--- src/rtl/exec_stage_md.sv ---
// Execute stage: operand forwarding, ALU, branch/jump resolution and RV32M multiply/divide, registered into EX/MEM.
// Latency: 1 cycle for ALU, MUL and special-case DIV; XLEN+2 cycles for a normal DIV/REM (issue, XLEN iterations, done).
// Backpressure: stall_o holds upstream for XLEN+1 cycles of a divide; EX/MEM takes bubbles meanwhile. MDU built only with EXEC_MD_EXT_EN.
module exec_stage_md #(
    parameter int XLEN = 32
) (
    input  logic            clk,
    input  logic            rst,
    input  logic            flush,
    input  logic [6:0]      op,
    input  logic [3:0]      alu_ctrl,
    input  logic            alu_src,
    input  logic            md_en,
    input  logic [2:0]      md_op,
    input  logic [1:0]      fwd_a,
    input  logic [1:0]      fwd_b,
    input  logic [XLEN-1:0] rdata1,
    input  logic [XLEN-1:0] rdata2,
    input  logic [XLEN-1:0] imm,
    input  logic [XLEN-1:0] pc,
    input  logic [XLEN-1:0] pc_plus4,
    input  logic [XLEN-1:0] wb_data,
    input  logic [4:0]      rd,
    input  logic            branch,
    input  logic [2:0]      branch_type,
    input  logic            reg_write,
    input  logic            mem_write,
    input  logic [1:0]      result_sel,
    input  logic [1:0]      mem_type,
    input  logic            mem_unsigned,
    output logic [XLEN-1:0] pc_branch,
    output logic            pc_src,
    output logic            stall_o,
    output logic [6:0]      op_o,
    output logic            reg_write_o,
    output logic            mem_write_o,
    output logic [1:0]      result_sel_o,
    output logic [4:0]      rd_o,
    output logic [XLEN-1:0] pc_plus4_o,
    output logic [XLEN-1:0] wdata_o,
    output logic [XLEN-1:0] alu_result_o,
    output logic [1:0]      mem_type_o,
    output logic            mem_unsigned_o
);

    localparam int SHW = $clog2(XLEN);
    localparam logic [6:0] OP_JAL  = 7'b1101111;
    localparam logic [6:0] OP_JALR = 7'b1100111;

    // ALU encodings
    localparam logic [3:0] ALU_ADD  = 4'd0;
    localparam logic [3:0] ALU_SUB  = 4'd1;
    localparam logic [3:0] ALU_AND  = 4'd2;
    localparam logic [3:0] ALU_OR   = 4'd3;
    localparam logic [3:0] ALU_XOR  = 4'd4;
    localparam logic [3:0] ALU_SLT  = 4'd5;
    localparam logic [3:0] ALU_SLTU = 4'd6;
    localparam logic [3:0] ALU_SLL  = 4'd7;
    localparam logic [3:0] ALU_SRL  = 4'd8;
    localparam logic [3:0] ALU_SRA  = 4'd9;
    localparam logic [3:0] ALU_PASB = 4'd10;

    localparam logic [2:0] BR_BEQ  = 3'b000;
    localparam logic [2:0] BR_BNE  = 3'b001;
    localparam logic [2:0] BR_BLT  = 3'b100;
    localparam logic [2:0] BR_BGE  = 3'b101;
    localparam logic [2:0] BR_BLTU = 3'b110;
    localparam logic [2:0] BR_BGEU = 3'b111;

    logic [XLEN-1:0] op_a;
    logic [XLEN-1:0] op_b_raw;
    logic [XLEN-1:0] op_b;
    logic [XLEN-1:0] alu_res;
    logic [XLEN-1:0] ex_result;
    logic            zero;
    logic            br_cond;
    logic            bubble;

    always_comb begin
        case (fwd_a)
            2'b01:   op_a = wb_data;
            2'b10:   op_a = alu_result_o;
            default: op_a = rdata1;
        endcase
        case (fwd_b)
            2'b01:   op_b_raw = wb_data;
            2'b10:   op_b_raw = alu_result_o;
            default: op_b_raw = rdata2;
        endcase
    end

    assign op_b = alu_src ? imm : op_b_raw;

    always_comb begin
        case (alu_ctrl)
            ALU_ADD:  alu_res = op_a + op_b;
            ALU_SUB:  alu_res = op_a - op_b;
            ALU_AND:  alu_res = op_a & op_b;
            ALU_OR:   alu_res = op_a | op_b;
            ALU_XOR:  alu_res = op_a ^ op_b;
            ALU_SLT:  alu_res = XLEN'($signed(op_a) < $signed(op_b));
            ALU_SLTU: alu_res = XLEN'(op_a < op_b);
            ALU_SLL:  alu_res = op_a << op_b[SHW-1:0];
            ALU_SRL:  alu_res = op_a >> op_b[SHW-1:0];
            ALU_SRA:  alu_res = $unsigned($signed(op_a) >>> op_b[SHW-1:0]);
            ALU_PASB: alu_res = op_b;
            default:  alu_res = op_a + op_b;
        endcase
        if (op == OP_JALR) begin
            alu_res[0] = 1'b0;
        end
    end

    assign zero      = (alu_res == '0);
    assign pc_branch = pc + imm;

    always_comb begin
        case (branch_type)
            BR_BEQ:           br_cond = zero;
            BR_BNE:           br_cond = !zero;
            BR_BLT, BR_BLTU:  br_cond = alu_res[0];
            BR_BGE, BR_BGEU:  br_cond = !alu_res[0];
            default:          br_cond = 1'b0;
        endcase
    end

    assign pc_src = !flush && branch && (br_cond || op == OP_JAL || op == OP_JALR);

`ifdef EXEC_MD_EXT_EN
    typedef enum logic [1:0] {S_IDLE, S_BUSY, S_DONE} div_state_t;

    localparam logic [SHW-1:0]  CNT_LAST = SHW'(XLEN - 1);
    localparam logic [XLEN-1:0] INT_MIN  = {1'b1, {(XLEN-1){1'b0}}};

    div_state_t      state, state_nxt;
    logic [SHW-1:0]  cnt;
    logic [XLEN-1:0] dvd_q;
    logic [XLEN-1:0] dvs_q;
    logic [XLEN-1:0] rem_q;
    logic            q_neg_q;
    logic            r_neg_q;
    logic            sel_rem_q;
    logic            stall;

    // Multiplier: both operands sign/zero-extended to 2*XLEN so one unsigned product covers all signedness mixes.
    logic            mul_sa, mul_sb;
    logic [2*XLEN-1:0] mul_a, mul_b, mul_prod;
    logic [XLEN-1:0] mul_res;

    assign mul_sa   = (md_op == 3'd1) || (md_op == 3'd2);
    assign mul_sb   = (md_op == 3'd1);
    assign mul_a    = {{XLEN{mul_sa & op_a[XLEN-1]}}, op_a};
    assign mul_b    = {{XLEN{mul_sb & op_b_raw[XLEN-1]}}, op_b_raw};
    assign mul_prod = mul_a * mul_b;
    assign mul_res  = (md_op == 3'd0) ? mul_prod[XLEN-1:0] : mul_prod[2*XLEN-1:XLEN];

    logic            is_div, div_signed, a_neg, b_neg;
    logic            div_by_zero, div_ovf, div_special, issue;
    logic [XLEN-1:0] a_abs, b_abs, spec_res;

    assign is_div      = md_en && md_op[2];
    assign div_signed  = !md_op[0];
    assign a_neg       = div_signed && op_a[XLEN-1];
    assign b_neg       = div_signed && op_b_raw[XLEN-1];
    assign a_abs       = a_neg ? (~op_a + 1'b1) : op_a;
    assign b_abs       = b_neg ? (~op_b_raw + 1'b1) : op_b_raw;
    assign div_by_zero = (op_b_raw == '0);
    assign div_ovf     = div_signed && (op_a == INT_MIN) && (op_b_raw == '1);
    assign div_special = div_by_zero || div_ovf;
    assign issue       = (state == S_IDLE) && is_div && !flush && !div_special;

    always_comb begin
        spec_res = '0;
        if (div_by_zero) begin
            spec_res = md_op[1] ? op_a : '1;
        end else if (div_ovf) begin
            spec_res = md_op[1] ? '0 : op_a;
        end
    end

    // Restoring step: shift next dividend bit into the partial remainder and try to subtract.
    logic [XLEN:0]   rem_sh, rem_diff;
    logic [XLEN-1:0] q_fix, r_fix, div_res;

    assign rem_sh   = {rem_q, dvd_q[XLEN-1]};
    assign rem_diff = rem_sh - {1'b0, dvs_q};
    assign q_fix    = q_neg_q ? (~dvd_q + 1'b1) : dvd_q;
    assign r_fix    = r_neg_q ? (~rem_q + 1'b1) : rem_q;
    assign div_res  = sel_rem_q ? r_fix : q_fix;

    always_ff @(posedge clk or negedge rst) begin
        if (!rst) begin
            state <= S_IDLE;
        end else begin
            state <= state_nxt;
        end
    end

    always_comb begin
        state_nxt = state;
        stall     = 1'b0;
        case (state)
            S_IDLE: begin
                if (issue) begin
                    stall     = 1'b1;
                    state_nxt = S_BUSY;
                end
            end
            S_BUSY: begin
                stall = !flush;
                if (flush) begin
                    state_nxt = S_IDLE;
                end else if (cnt == CNT_LAST) begin
                    state_nxt = S_DONE;
                end
            end
            S_DONE:  state_nxt = S_IDLE;
            default: state_nxt = S_IDLE;
        endcase
    end

    // Gate with rst so a reset mid-divide releases the hazard unit immediately.
    assign stall_o = rst && stall;

    always_ff @(posedge clk or negedge rst) begin
        if (!rst) begin
            cnt       <= '0;
            dvd_q     <= '0;
            dvs_q     <= '0;
            rem_q     <= '0;
            q_neg_q   <= 1'b0;
            r_neg_q   <= 1'b0;
            sel_rem_q <= 1'b0;
        end else if (issue) begin
            cnt       <= '0;
            dvd_q     <= a_abs;
            dvs_q     <= b_abs;
            rem_q     <= '0;
            q_neg_q   <= a_neg ^ b_neg;
            r_neg_q   <= a_neg;
            sel_rem_q <= md_op[1];
        end else if (state == S_BUSY && !flush) begin
            cnt <= cnt + 1'b1;
            if (!rem_diff[XLEN]) begin
                rem_q <= rem_diff[XLEN-1:0];
                dvd_q <= {dvd_q[XLEN-2:0], 1'b1};
            end else begin
                rem_q <= rem_sh[XLEN-1:0];
                dvd_q <= {dvd_q[XLEN-2:0], 1'b0};
            end
        end
    end

    always_comb begin
        if (state == S_DONE) begin
            ex_result = div_res;
        end else if (md_en && !md_op[2]) begin
            ex_result = mul_res;
        end else if (md_en && div_special) begin
            ex_result = spec_res;
        end else begin
            ex_result = alu_res;
        end
    end
`else
    logic unused_md;
    assign unused_md = ^{md_en, md_op};
    assign stall_o   = 1'b0;
    assign ex_result = alu_res;
`endif

    assign bubble = stall_o || flush;

    always_ff @(posedge clk or negedge rst) begin
        if (!rst) begin
            op_o           <= '0;
            reg_write_o    <= 1'b0;
            mem_write_o    <= 1'b0;
            result_sel_o   <= '0;
            rd_o           <= '0;
            pc_plus4_o     <= '0;
            wdata_o        <= '0;
            alu_result_o   <= '0;
            mem_type_o     <= '0;
            mem_unsigned_o <= 1'b0;
        end else begin
            op_o           <= op;
            reg_write_o    <= reg_write && !bubble;
            mem_write_o    <= mem_write && !bubble;
            result_sel_o   <= result_sel;
            rd_o           <= rd;
            pc_plus4_o     <= pc_plus4;
            wdata_o        <= op_b_raw;
            alu_result_o   <= ex_result;
            mem_type_o     <= mem_type;
            mem_unsigned_o <= mem_unsigned;
        end
    end

endmodule

--- config.mk ---
export PLATFORM = ihp-sg13g2
export DESIGN_NAME = exec_stage_md
export DESIGN_NICKNAME = d
export VERILOG_FILES = /design/src/rtl/exec_stage_md.sv
export SDC_FILE = /design/constraint.sdc
export NUM_CORES = 1
export LEC_CHECK = 0
export ABC_CLOCK_PERIOD_IN_PS = 6900
export BUFFER_PORTS_ARGS = -buffer_cell sg13g2_buf_2
export CORE_MARGIN = 25
export CORE_UTILIZATION = 26
export CTS_CLUSTER_DIAMETER = 80
export DETAILED_ROUTE_END_ITERATION = 7
export PLACE_DENSITY = 0.39
export SLEW_MARGIN = 25
export SYNTH_ARGS = -nofsm -noshare
export SYNTH_HDL_FRONTEND = slang
export SYNTH_SLANG_ARGS = --single-unit
--- constraint.sdc ---
create_clock -name clk -period 6.9 [get_ports clk]
set_input_delay 0.69 -clock clk [delete_from_list [all_inputs] [get_ports clk]]
set_output_delay 0.69 -clock clk [all_outputs]
set_load 0.02 [all_outputs]
==> results of run 1 <==
flip-flops by register name, indices dropped and copies added (netlist names), 2 cells and up:
name	flops
alu_result_o	32
pc_plus4_o	32
wdata_o	32
op_o	7
rd_o	5
mem_type_o	2
result_sel_o	2
metrics by stage:
stage          cell area, µm²  setup slack (ns)
2_1_floorplan           30500             2.489
3_3_place_gp            32640            0.5433
3_5_place_dp            32640            0.5071
4_1_cts                 34940            0.5185
5_1_grt                 34940           0.05585
6_report                34940            0.6108
report_power, final:
part	total (µW)	internal, µW	switching [µW]
combinational	1670	672	1000
clock	1400	1030	358
sequential	1060	1020	42.3
total	4130	2720	1400
cells by family after synthesis:
logic type / share of synthesized area [%]
compound gates: 19.49
xor+xnor: 5.378
buf+inv: 10.72
flops: 18.47
mux: 19.01
other cells: 0.02380
simple gates: 26.90
metal layers:
metal | part of all wire, % | routed length [µm] | up-vias
Metal1 | - | - | 9142
Metal2 | 51 | 55790 | 8748
Metal3 | 46 | 49600 | 476
Metal4 | 3.1 | 3352 | 2
Metal5 | 0.0037 | 4 | -
path summary, 6_finish.rpt:
| kind | startpoint | endpoint | slack (ns) | cells past startpoint |
|---|---|---|---|---|
| max | fwd_b[0] | pc_src | 0.61 | 24 |
| min | alu_result_o[23] | wdata_o[23] | 0.45 | 3 |
| max in group asynchronous | rst | wdata_o[25] | 4.77 | 7 |
| min in group asynchronous | rst | wdata_o[9] | 0.62 | 1 |
| min reg2reg | alu_result_o[23] | wdata_o[23] | 0.45 | 3 |
| max reg2reg | alu_result_o[2] | alu_result_o[0] | 3.06 | 15 |
placed cells by master, fill, tap and decap left out, types with 3 or more instances in the layout:
cell / synthesis / routed
buf_2: 68 / 386
or3_1: 15 / 15
dfrbpq_1: 115 / 115
xor2_1: 28 / 28
nor2b_1: 36 / 36
nand2b_1: 96 / 96
or2_1: 35 / 35
and4_1: 8 / 8
nand3_1: 92 / 92
a22oi_1: 48 / 48
buf_8: 17 / 4
o21ai_1: 236 / 236
mux4_1: 55 / 55
a21oi_2: 10 / 10
nor2_2: 9 / 9
a21o_1: 50 / 50
or4_1: 13 / 13
nor2_1: 229 / 229
a221oi_1: 62 / 62
a21oi_1: 175 / 175
nand2_1: 227 / 227
buf_1: 213 / 212
and3_1: 10 / 10
xnor2_1: 85 / 85
nor3_1: 45 / 45
mux2_1: 203 / 203
nor4_2: 3 / 3
nand3b_1: 8 / 8
inv_1: 49 / 62
nand4_1: 34 / 34
nor4_1: 18 / 18
buf_16: 2 / 49
and2_1: 70 / 70
area by class of cell:
| type | instances | area [µm²] |
|---|---|---|
| clock buffers | 49 | 2223 |
| clock inverters | 13 | 70.76 |
| fillers | 8101 | 81330 |
| inverters | 49 | 266.7 |
| multi-input cells | 1905 | 21590 |
| flip-flops and latches | 115 | 5634 |
| tie cells | 1 | 7.258 |
| repair buffers | 603 | 5149 |
critical path: cells and delay by family:
family	cells	cell delay, ns
simple gates	12	2.65
buf+inv	6	1.17
mux	3	0.59
compound gates	3	0.50
==> out/results.tsv, run 1 <==
metric	value	unit
Mapped Area	30500	µm²
failing checks	max-fanout violations	
Critical Path Sink Type	primary output	
dpl hpwl	92650	µm
CTS H-tree depth	5	
post-synthesis sequential area ratio	18.47	%
WL final	108700	µm
Area Growth Syn to Fin	14.56	%
Hold Vio Cnt, Final	0	
Worst Path Max Fanout	8	
final hold slack	0.4487	ns
Via Count	18370	
crit share post-route	91.15	%
synth top area cells	dfrbpq_1 (18%), mux2_1 (12%), o21ai_1 (7.0%)	
worst path required time	6.21	ns
final setup violation count	0	
TAP cells	0	
core area	116300	µm²
Main synth FF type	dfrbpq_1	
WP data arrival	5.60	ns
total global routing overflow	0	
Power Total	4129	µW
initial cell density of the core	26.23	%
Fmax	0.1590	GHz
nature of the critical path startpoint	input pin	
max-fanout violation count	1	
vias in the first global route	18850	
status	complete, but fails checks	
max_cap viols	0	
Synth top area share	18.47	%
Post-Syn Instances	2394	
CTS tree	built	
global-route wire length before repair	154500	µm
Syn Nets	2625	
Total GRT Usage	8.970	%
antenna diode count	0	
Root Driver	buf_16	
max incr delay on CP	0.49	ns
register bit total from synthesis	115	
RSZ-0062 raised after global routing	false	
Unique masters post-synth	39	
GR Util Metal3	14.81	%
# Post-CTS Setup Buffers	0	
Layout Skew	0.01442	ns
clock tree buffer depth	3	
CP Class	in2out	
Worst slew margin	72.66	%
post-route insts no fill	2735	
Worst Tran Pin Value	0.6855	ns
row count	90	
Metal4 GRT Util	0.2147	%
total CTS buffers	49	
Pleak	5.235	µW
P per Cell Area	118.2	nW/µm²
full die area	154000	µm²
worst skew pair latency	0.31	ns
top post-synthesis cells by count	o21ai_1 (236), nor2_1 (229), nand2_1 (227)	
Vias/cell	6.716	
Cells after DPL	2673	
height of the die	392.5	µm
# port buffers	374	
Detailed Routing Iterations Pass 1	5	
area leader, netlist	dfrbpq_1	
post-route ant nets	0	
GR Layer Usage Metal2	21.49	%
Sink Count	115	
yosys warns	1	
Tmin final	6.289	ns
most frequent cell after synthesis	o21ai_1	
Reg clk slew, reported paths	0.02	ns
largest net degree at the start of global routing	17	
Die Span X	392.5	µm
share of layout cells above drive strength 1	17.07	%
final core occ	30.05	%
Ports	380	
syn_area_per_cell	12.74	µm²
DRC viols	0	
Nets	2955	
antenna violations before repair	1	
Hold Buf Count CTS	0	
1st-iter DRT viols	1276	
post_cts resized	0	
setup_tns	0	ns
Max VDD drop	3122	µV
Top Usage Layer GRT	Metal2	
Hold Crit Class	reg2reg	
fin. max-slew vios	0	
Worst path slowest cell	nor4_1	
worst-path cell chain	buf_2 -> or2_1 -> buf_1 -> nor2_2 -> nor2_1 -> buf_2 -> buf_1 -> mux4_1 -> mux2_1 -> a22oi_1 -> mux2_1 -> nand4_1 -> a21oi_1 -> nand4_1 -> nor4_1 -> nand3_1 -> or4_1 -> or4_1 -> nor4_2 -> nand4_1 -> buf_1 -> o21ai_1 -> nand3_1 -> buf_2	
GPL Wtd Cong	0.5647	
Routed WL per cell	39.76	µm
No activity file was read; power rests on OpenSTA's default activity.
==> run 2: changes to the inputs <==
--- a/config.mk
+++ b/config.mk
@@ -5,13 +5,13 @@
 export SDC_FILE = /design/constraint.sdc
 export NUM_CORES = 1
 export LEC_CHECK = 0
-export ABC_CLOCK_PERIOD_IN_PS = 6900
+export ABC_CLOCK_PERIOD_IN_PS = 5450
 export BUFFER_PORTS_ARGS = -buffer_cell sg13g2_buf_2
 export CORE_MARGIN = 25
 export CORE_UTILIZATION = 26
 export CTS_CLUSTER_DIAMETER = 80
 export DETAILED_ROUTE_END_ITERATION = 7
-export PLACE_DENSITY = 0.39
+export PLACE_DENSITY = 0.41
 export SLEW_MARGIN = 25
 export SYNTH_ARGS = -nofsm -noshare
 export SYNTH_HDL_FRONTEND = slang
==> constraint.sdc (replaced) <==
create_clock -name clk -period 5.45 [get_ports clk]
set_input_delay 0.545 -clock clk [delete_from_list [all_inputs] [get_ports clk]]
set_output_delay 0.545 -clock clk [all_outputs]
set_load 0.02 [all_outputs]
==> run 2 against run 1 <==
Effect of this change: the flow still finishes with violations (max-fanout violations); hold slack worse by 0.15 ns; combinational power up 36%; sequential share of layout area down 0.89 points; register-to-register slack worse by 1.1 ns; design area up 5.8%; global-route usage about the same; worst setup slack worse by 0.21 ns; highest routed layer unchanged; clock skew up 0.042 ns; first-iteration DRC count up 9.2%; total power up 30%; critical endpoint unchanged.
==> out/results.tsv, run 2 (synthesis results as in run 1) <==
metric	value	unit	change
Hold Buf Count CTS	0		unchanged
setup_tns	0	ns	unchanged
Via Count	19010		+3.5%
max_cap viols	0		unchanged
1st-iter DRT viols	1394		+9.2%
initial cell density of the core	26.23	%	unchanged
Vias/cell	6.405		-4.6%
DRC viols	0		unchanged
status	complete, but fails checks		
P per Cell Area	145.4	nW/µm²	+23%
total global routing overflow	0		unchanged
final core occ	31.80	%	+1.8 points
antenna violations before repair	0		-1
Metal4 wire len	4086	µm	+22%
height of the die	392.5	µm	unchanged
Max VDD drop	4177	µV	+34%
dpl hpwl	93310	µm	+0.72%
Sink Count	115		unchanged
Pleak	5.123	µW	-2.1%
WL Metal2	54940	µm	-1.5%
worst path required time	4.91	ns	-1.30 ns
Die Span X	392.5	µm	unchanged
Metal3 wire len	49180	µm	-0.85%
crit share post-route	92.66	%	
WP data arrival	4.50	ns	-1.10 ns
clock tree buffer depth	3		unchanged
CTS tree	built		
TAP cells	0		unchanged
Critical Path Sink Type	primary output		
CTS H-tree depth	5		unchanged
GPL Wtd Cong	0.5644		about the same
largest net degree at the start of global routing	17		unchanged
WL final	108200	µm	-0.48%
full die area	154000	µm²	unchanged
total CTS buffers	49		unchanged
Routed WL per cell	36.47	µm	-8.3%
multi-input logic area	21620	µm²	+0.13%
Worst Path Max Fanout	8		unchanged
Tmin final	5.050	ns	
Root Driver	buf_16		
post-route insts no fill	2967		+8.5%
commonest cells after routing, fill and taps aside	buf_2 (418), buf_1 (390), o21ai_1 (236), nor2_1 (228), nand2_1 (227)		
row count	90		unchanged
max-fanout violation count	1		unchanged
worst skew pair latency	0.34	ns	+0.03 ns
vias in the first global route	19580		+3.9%
Hold Crit Class	in2reg		
core area	116300	µm²	unchanged
Ports	380		unchanged
Reg clk slew, reported paths	0.02	ns	about the same
Cells after DPL	2899		+8.5%
fin. max-slew vios	0		unchanged
share of layout cells above drive strength 1	17.73	%	+0.65 points
final setup violation count	0		unchanged
# port buffers	374		unchanged
nature of the critical path startpoint	input pin		
RSZ-0062 raised after global routing	false		
max layer used	Metal5		
biggest regs	alu_result_o: 32 flops, pc_plus4_o: 32 flops, wdata_o: 32 flops		
Nets	3187		+7.9%
Worst slew margin	78.60	%	+5.9 points
Fmax	0.1980	GHz	
most common cell after layout, fill and taps aside	buf_2		
Area Growth Syn to Fin	21.24	%	
register area	5634	µm²	unchanged
Hold Vio Cnt, Final	0		unchanged
Layout Skew	0.05607	ns	+0.04165 ns
Total GRT Usage	8.923	%	-0.047 points
failing checks	max-fanout violations		
CP Class	in2out		
Worst Tran Pin Value	0.5366	ns	-0.1489 ns
global-route wire length before repair	154900	µm	+0.26%
Fill cells	8060		-0.51%
post-route ant nets	0		unchanged
Detailed Routing Iterations Pass 1	5		unchanged
antenna diode count	0		unchanged
==> run 2: changes by cell type in the layout (fill, tap and decap cells not counted), moves of 2 or more <==
| cell | previous run | this run |
|---|---|---|
| buf_1 | 212 | 390 |
| buf_2 | 386 | 418 |
| buf_8 | 4 | 16 |
| buf_4 | 1 | 11 |
| a21oi_1 | 175 | 173 |
| a21oi_2 | 10 | 12 |
==> run 2: stage by stage <==
step	area [µm²]	setup WS (ns)	hold WS [ns]	power (µW)
finish	36980	0.4000	0.2970	5377
global route	36980	0.01339	0.07693	5706
detailed placement	34600	0.1624	0.4430	3604
floorplan	30500	1.329	0.4641	2831
CTS	36900	0.1513	0.2218	5414
global placement	34600	0.1361	0.4395	3596
==> run 2: worst paths after layout <==
| kind | from | slack [ns] | depth (start not counted) | end |
|---|---|---|---|---|
| min in group asynchronous | rst | 0.46 | 1 | mem_type_o[0] |
| max | fwd_b[0] | 0.40 | 24 | pc_src |
| min reg2reg | alu_result_o[21] | 0.40 | 3 | wdata_o[21] |
| max reg2reg | alu_result_o[0] | 2.01 | 23 | alu_result_o[0] |
| min | pc_plus4[19] | 0.30 | 1 | pc_plus4_o[19] |
| max in group asynchronous | rst | 3.78 | 5 | alu_result_o[30] |
==> run 2: worst max-delay path: stages <==
cell and delay (ns):
buf_2 0.13, buf_2 0.19, nor2_1 0.17, nand2b_1 0.14, nand2b_1 0.17, buf_2 0.18, buf_1 0.20, mux4_1 0.34
mux2_1 0.16, a21o_1 0.15, a21o_1 0.16, o21ai_1 0.07, nand4_1 0.22, nor4_2 0.15, buf_2 0.13, nand3_1 0.08
or4_1 0.27, or4_1 0.29, nor4_2 0.18, nand4_1 0.16, buf_4 0.13, o21ai_1 0.09, nand3_1 0.10, buf_2 0.12
==> run 2: routing by layer <==
layer | global-route usage, % | up-vias
Metal1 | - | 9613
Metal2 | 21.20 | 8906
Metal3 | 14.71 | 484
Metal4 | 0.4295 | 2
Metal5 | 0 | -
==> run 2: power by group <==
part	switching, µW	internal [µW]
combinational	1310	964
sequential	52.5	1290
clock	454	1310
==> run 2: cell type report <==
type,count,share of cell area [%]
Multi-Input combinational cell,1905,58.46
Timing Repair Buffer,835,19.36
Sequential cell,115,15.24
Clock buffer,49,6.011
Inverter,49,0.7213
Clock inverter,13,0.1914
Tie cell,1,0.01963
==> run 2: repair_timing <==
item / in CTS / in global routing
resized for setup: 0 / 8
setup buffers: 0 / 6
setup endpoints to repair: 0 / 1
==> run 3: changes to the inputs <==
--- a/config.mk
+++ b/config.mk
@@ -5,13 +5,15 @@
 export SDC_FILE = /design/constraint.sdc
 export NUM_CORES = 1
 export LEC_CHECK = 0
-export ABC_CLOCK_PERIOD_IN_PS = 5450
+export ABC_CLOCK_PERIOD_IN_PS = 6100
 export BUFFER_PORTS_ARGS = -buffer_cell sg13g2_buf_2
 export CORE_MARGIN = 25
 export CORE_UTILIZATION = 26
 export CTS_CLUSTER_DIAMETER = 80
 export DETAILED_ROUTE_END_ITERATION = 7
-export PLACE_DENSITY = 0.41
+export GPL_TIMING_DRIVEN = 0
+export HOLD_SLACK_MARGIN = 0.15
+export PLACE_DENSITY = 0.39
 export SLEW_MARGIN = 25
 export SYNTH_ARGS = -nofsm -noshare
 export SYNTH_HDL_FRONTEND = slang
==> constraint.sdc (replaced) <==
create_clock -name clk -period 6.1 [get_ports clk]
set_input_delay 0.61 -clock clk [delete_from_list [all_inputs] [get_ports clk]]
set_output_delay 0.61 -clock clk [all_outputs]
set_load 0.02 [all_outputs]
==> run 3 against run 2 <==
Effect of this change: the run still ends with max-fanout violations unresolved; non-clock buffer count rose by 11; die area did not move; critical path type unchanged; clock power shrank 9.6%; wire length increased by 16%; largest power group unchanged; highest routed layer unchanged; total power fell by 9.1%.
==> out/results.tsv, run 3 (synthesis results as in run 1) <==
metric	value	unit	change
Worst slew margin	83.60	%	+5.0 points
row count	90		unchanged
worst skew pair latency	0.34	ns	about the same
Worst Path Max Fanout	8		unchanged
FF-to-FF End	alu_result_o[30]		
full die area	154000	µm²	unchanged
Reg clk slew, reported paths	0.02	ns	about the same
core area	116300	µm²	unchanged
max-fanout violation count	1		unchanged
most common cell after layout, fill and taps aside	buf_2		
TAP cells	0		unchanged
Die Span X	392.5	µm	unchanged
Area Growth Syn to Fin	23.18	%	
Via Count	19960		+5.0%
worst r2r src	alu_result_o[2]		
max incr delay on CP	0.33	ns	about the same
Worst path slowest cell	or4_1		
Total GRT Usage	10.31	%	+1.4 points
Nets	3198		+0.35%
Metal4 GRT Util	0.7801	%	+0.35 points
1st-iter DRT viols	1497		+7.4%
global-route wire length before repair	173900	µm	+12%
initial cell density of the core	26.23	%	unchanged
R2R depth	22		-4.3%
DRC viols	0		unchanged
Routed WL per cell	42.13	µm	+16%
Ports	380		unchanged
GR Util Metal3	17.18	%	+2.5 points
post-route ant nets	0		unchanged
CTS tree	built		
worst path required time	5.49	ns	+0.58 ns
CP Class	in2out		
Worst Tran Pin Value	0.4113	ns	-0.1253 ns
P per Cell Area	130.2	nW/µm²	-10%
CTS H-tree depth	5		unchanged
Critical Path Sink Type	primary output		
GPL Wtd Cong	0.5717		+1.3%
height of the die	392.5	µm	unchanged
share of layout cells above drive strength 1	19.07	%	+1.3 points
WL final	125500	µm	+16%
Root Driver	buf_16		
fin. max-slew vios	0		unchanged
biggest regs	alu_result_o: 32 flops, pc_plus4_o: 32 flops, wdata_o: 32 flops		
antenna diode count	0		unchanged
Layout Skew	0.05185	ns	-0.004220 ns
most used cell, CP	buf_2		
total global routing overflow	0		unchanged
Hold Vio Cnt, Final	0		unchanged
commonest cells after routing, fill and taps aside	buf_2 (417), buf_1 (360), o21ai_1 (236), nor2_1 (227), nand2_1 (227)		
Vias/cell	6.703		+4.7%
Max VDD drop	4244	µV	+1.6%
dpl hpwl	106700	µm	+14%
largest net degree at the start of global routing	17		unchanged
failing checks	max-fanout violations		
WP data arrival	5.19	ns	+0.69 ns
final setup violation count	0		unchanged
Pleak	5.104	µW	-0.37%
setup_tns	0	ns	unchanged
Fmax	0.1725	GHz	
hold-critical path depth	1		unchanged
clock tree buffer depth	3		unchanged
crit share post-route	95.03	%	
# port buffers	323		-14%
final hold slack	0.3608	ns	+0.06375 ns
Sink Count	115		unchanged
Detailed Routing Iterations Pass 1	5		unchanged
endpoint of the worst hold path	rd_o[2]		
GR Layer Usage Metal2	23.95	%	+2.8 points
vias in the first global route	20090		+2.6%
antenna violations before repair	1		+1
Top Usage Layer GRT	Metal2		
total CTS buffers	49		unchanged
max_cap viols	0		unchanged
nature of the critical path startpoint	input pin		
Tmin final	5.797	ns	
Power Total	4890	µW	-9.1%
min-delay src	rd[2]		
status	complete, but fails checks		
Hold Crit Class	in2reg		
R2R setup slack	2.67	ns	+0.66 ns
run 3: cell types whose count changed in the layout (fill, tap and decap cells not counted), moves of 3 or more:
cell | before | now
mux2_1 | 203 | 200
dlygate4sd3_1 | 0 | 7
nand2b_1 | 96 | 93
buf_1 | 390 | 360
nand2b_2 | 1 | 4
buf_8 | 16 | 24
mux2_2 | 1 | 4
buf_4 | 11 | 35
buf_16 | 49 | 52
run 3: layer usage:
layer   up-vias  routed length (µm)
Metal3      778               57900
Metal2     9518               60670
Metal1     9642                   -
Metal4       25                6624
Metal5        -                 274
run 3: through the flow:
step / setup slack [ns] / area, µm² / util (%) / instances
2_1_floorplan: 1.849 / 30500 / - / 2394
3_3_place_gp: 0.1250 / 33430 / 28.75 / 2717
3_5_place_dp: -1.958 / 34680 / 29.83 / 2890
4_1_cts: 0.01211 / 37150 / 31.95 / 2959
5_1_grt: -0.009420 / 37570 / 32.31 / 2978
6_report: 0.3033 / 37570 / 32.31 / 2978
run 3: what timing repair did:
action	4_1_cts	5_1_grt
hold buffers	0	7
pin swaps	8	11
setup buffers	8	14
resized for setup	33	50
endpoints found under the hold margin	0	7
endpoints found under the setup margin	1	1
run 3: how the worst max path moves through the flow:
| stage | startpoint | endpoint | slack (ns) | cells past startpoint |
|---|---|---|---|---|
| finish | alu_src | pc_src | 0.30 | 29 |
| global route | fwd_a[1] | pc_src | -0.009 | 36 |
| CTS | fwd_a[1] | pc_src | 0.01 | 36 |
| detailed placement | fwd_a[1] | pc_src | -1.96 | 34 |
| global placement | fwd_b[0] | pc_src | 0.12 | 25 |
| floorplan | fwd_b[1] | pc_src | 1.85 | 23 |
run 3: layout make-up:
class                      count  area [µm²]
fill                        8007       78700
multi-input combinational   1905       21650
sequential                   115        5634
timing repair buffer         525        4717
buffer                       321        3003
clock buffer                  49        2223
inverter                      49       266.7
clock inverter                13       70.76
tie                            1       7.258
run 3: worst max-delay path: cells and delay by family:
| family | cells | cell delay [ns] |
|---|---|---|
| AO/OA/AOI/OAI | 5 | 0.74 |
| buffers and inverters | 14 | 2.10 |
| AND/OR/NAND/NOR | 9 | 1.58 |
| multiplexers | 1 | 0.16 |
run 3: where the power goes:
group / switching (µW) / internal, µW
combinational: 1230 / 864
clock: 423 / 1170
sequential: 47.4 / 1150
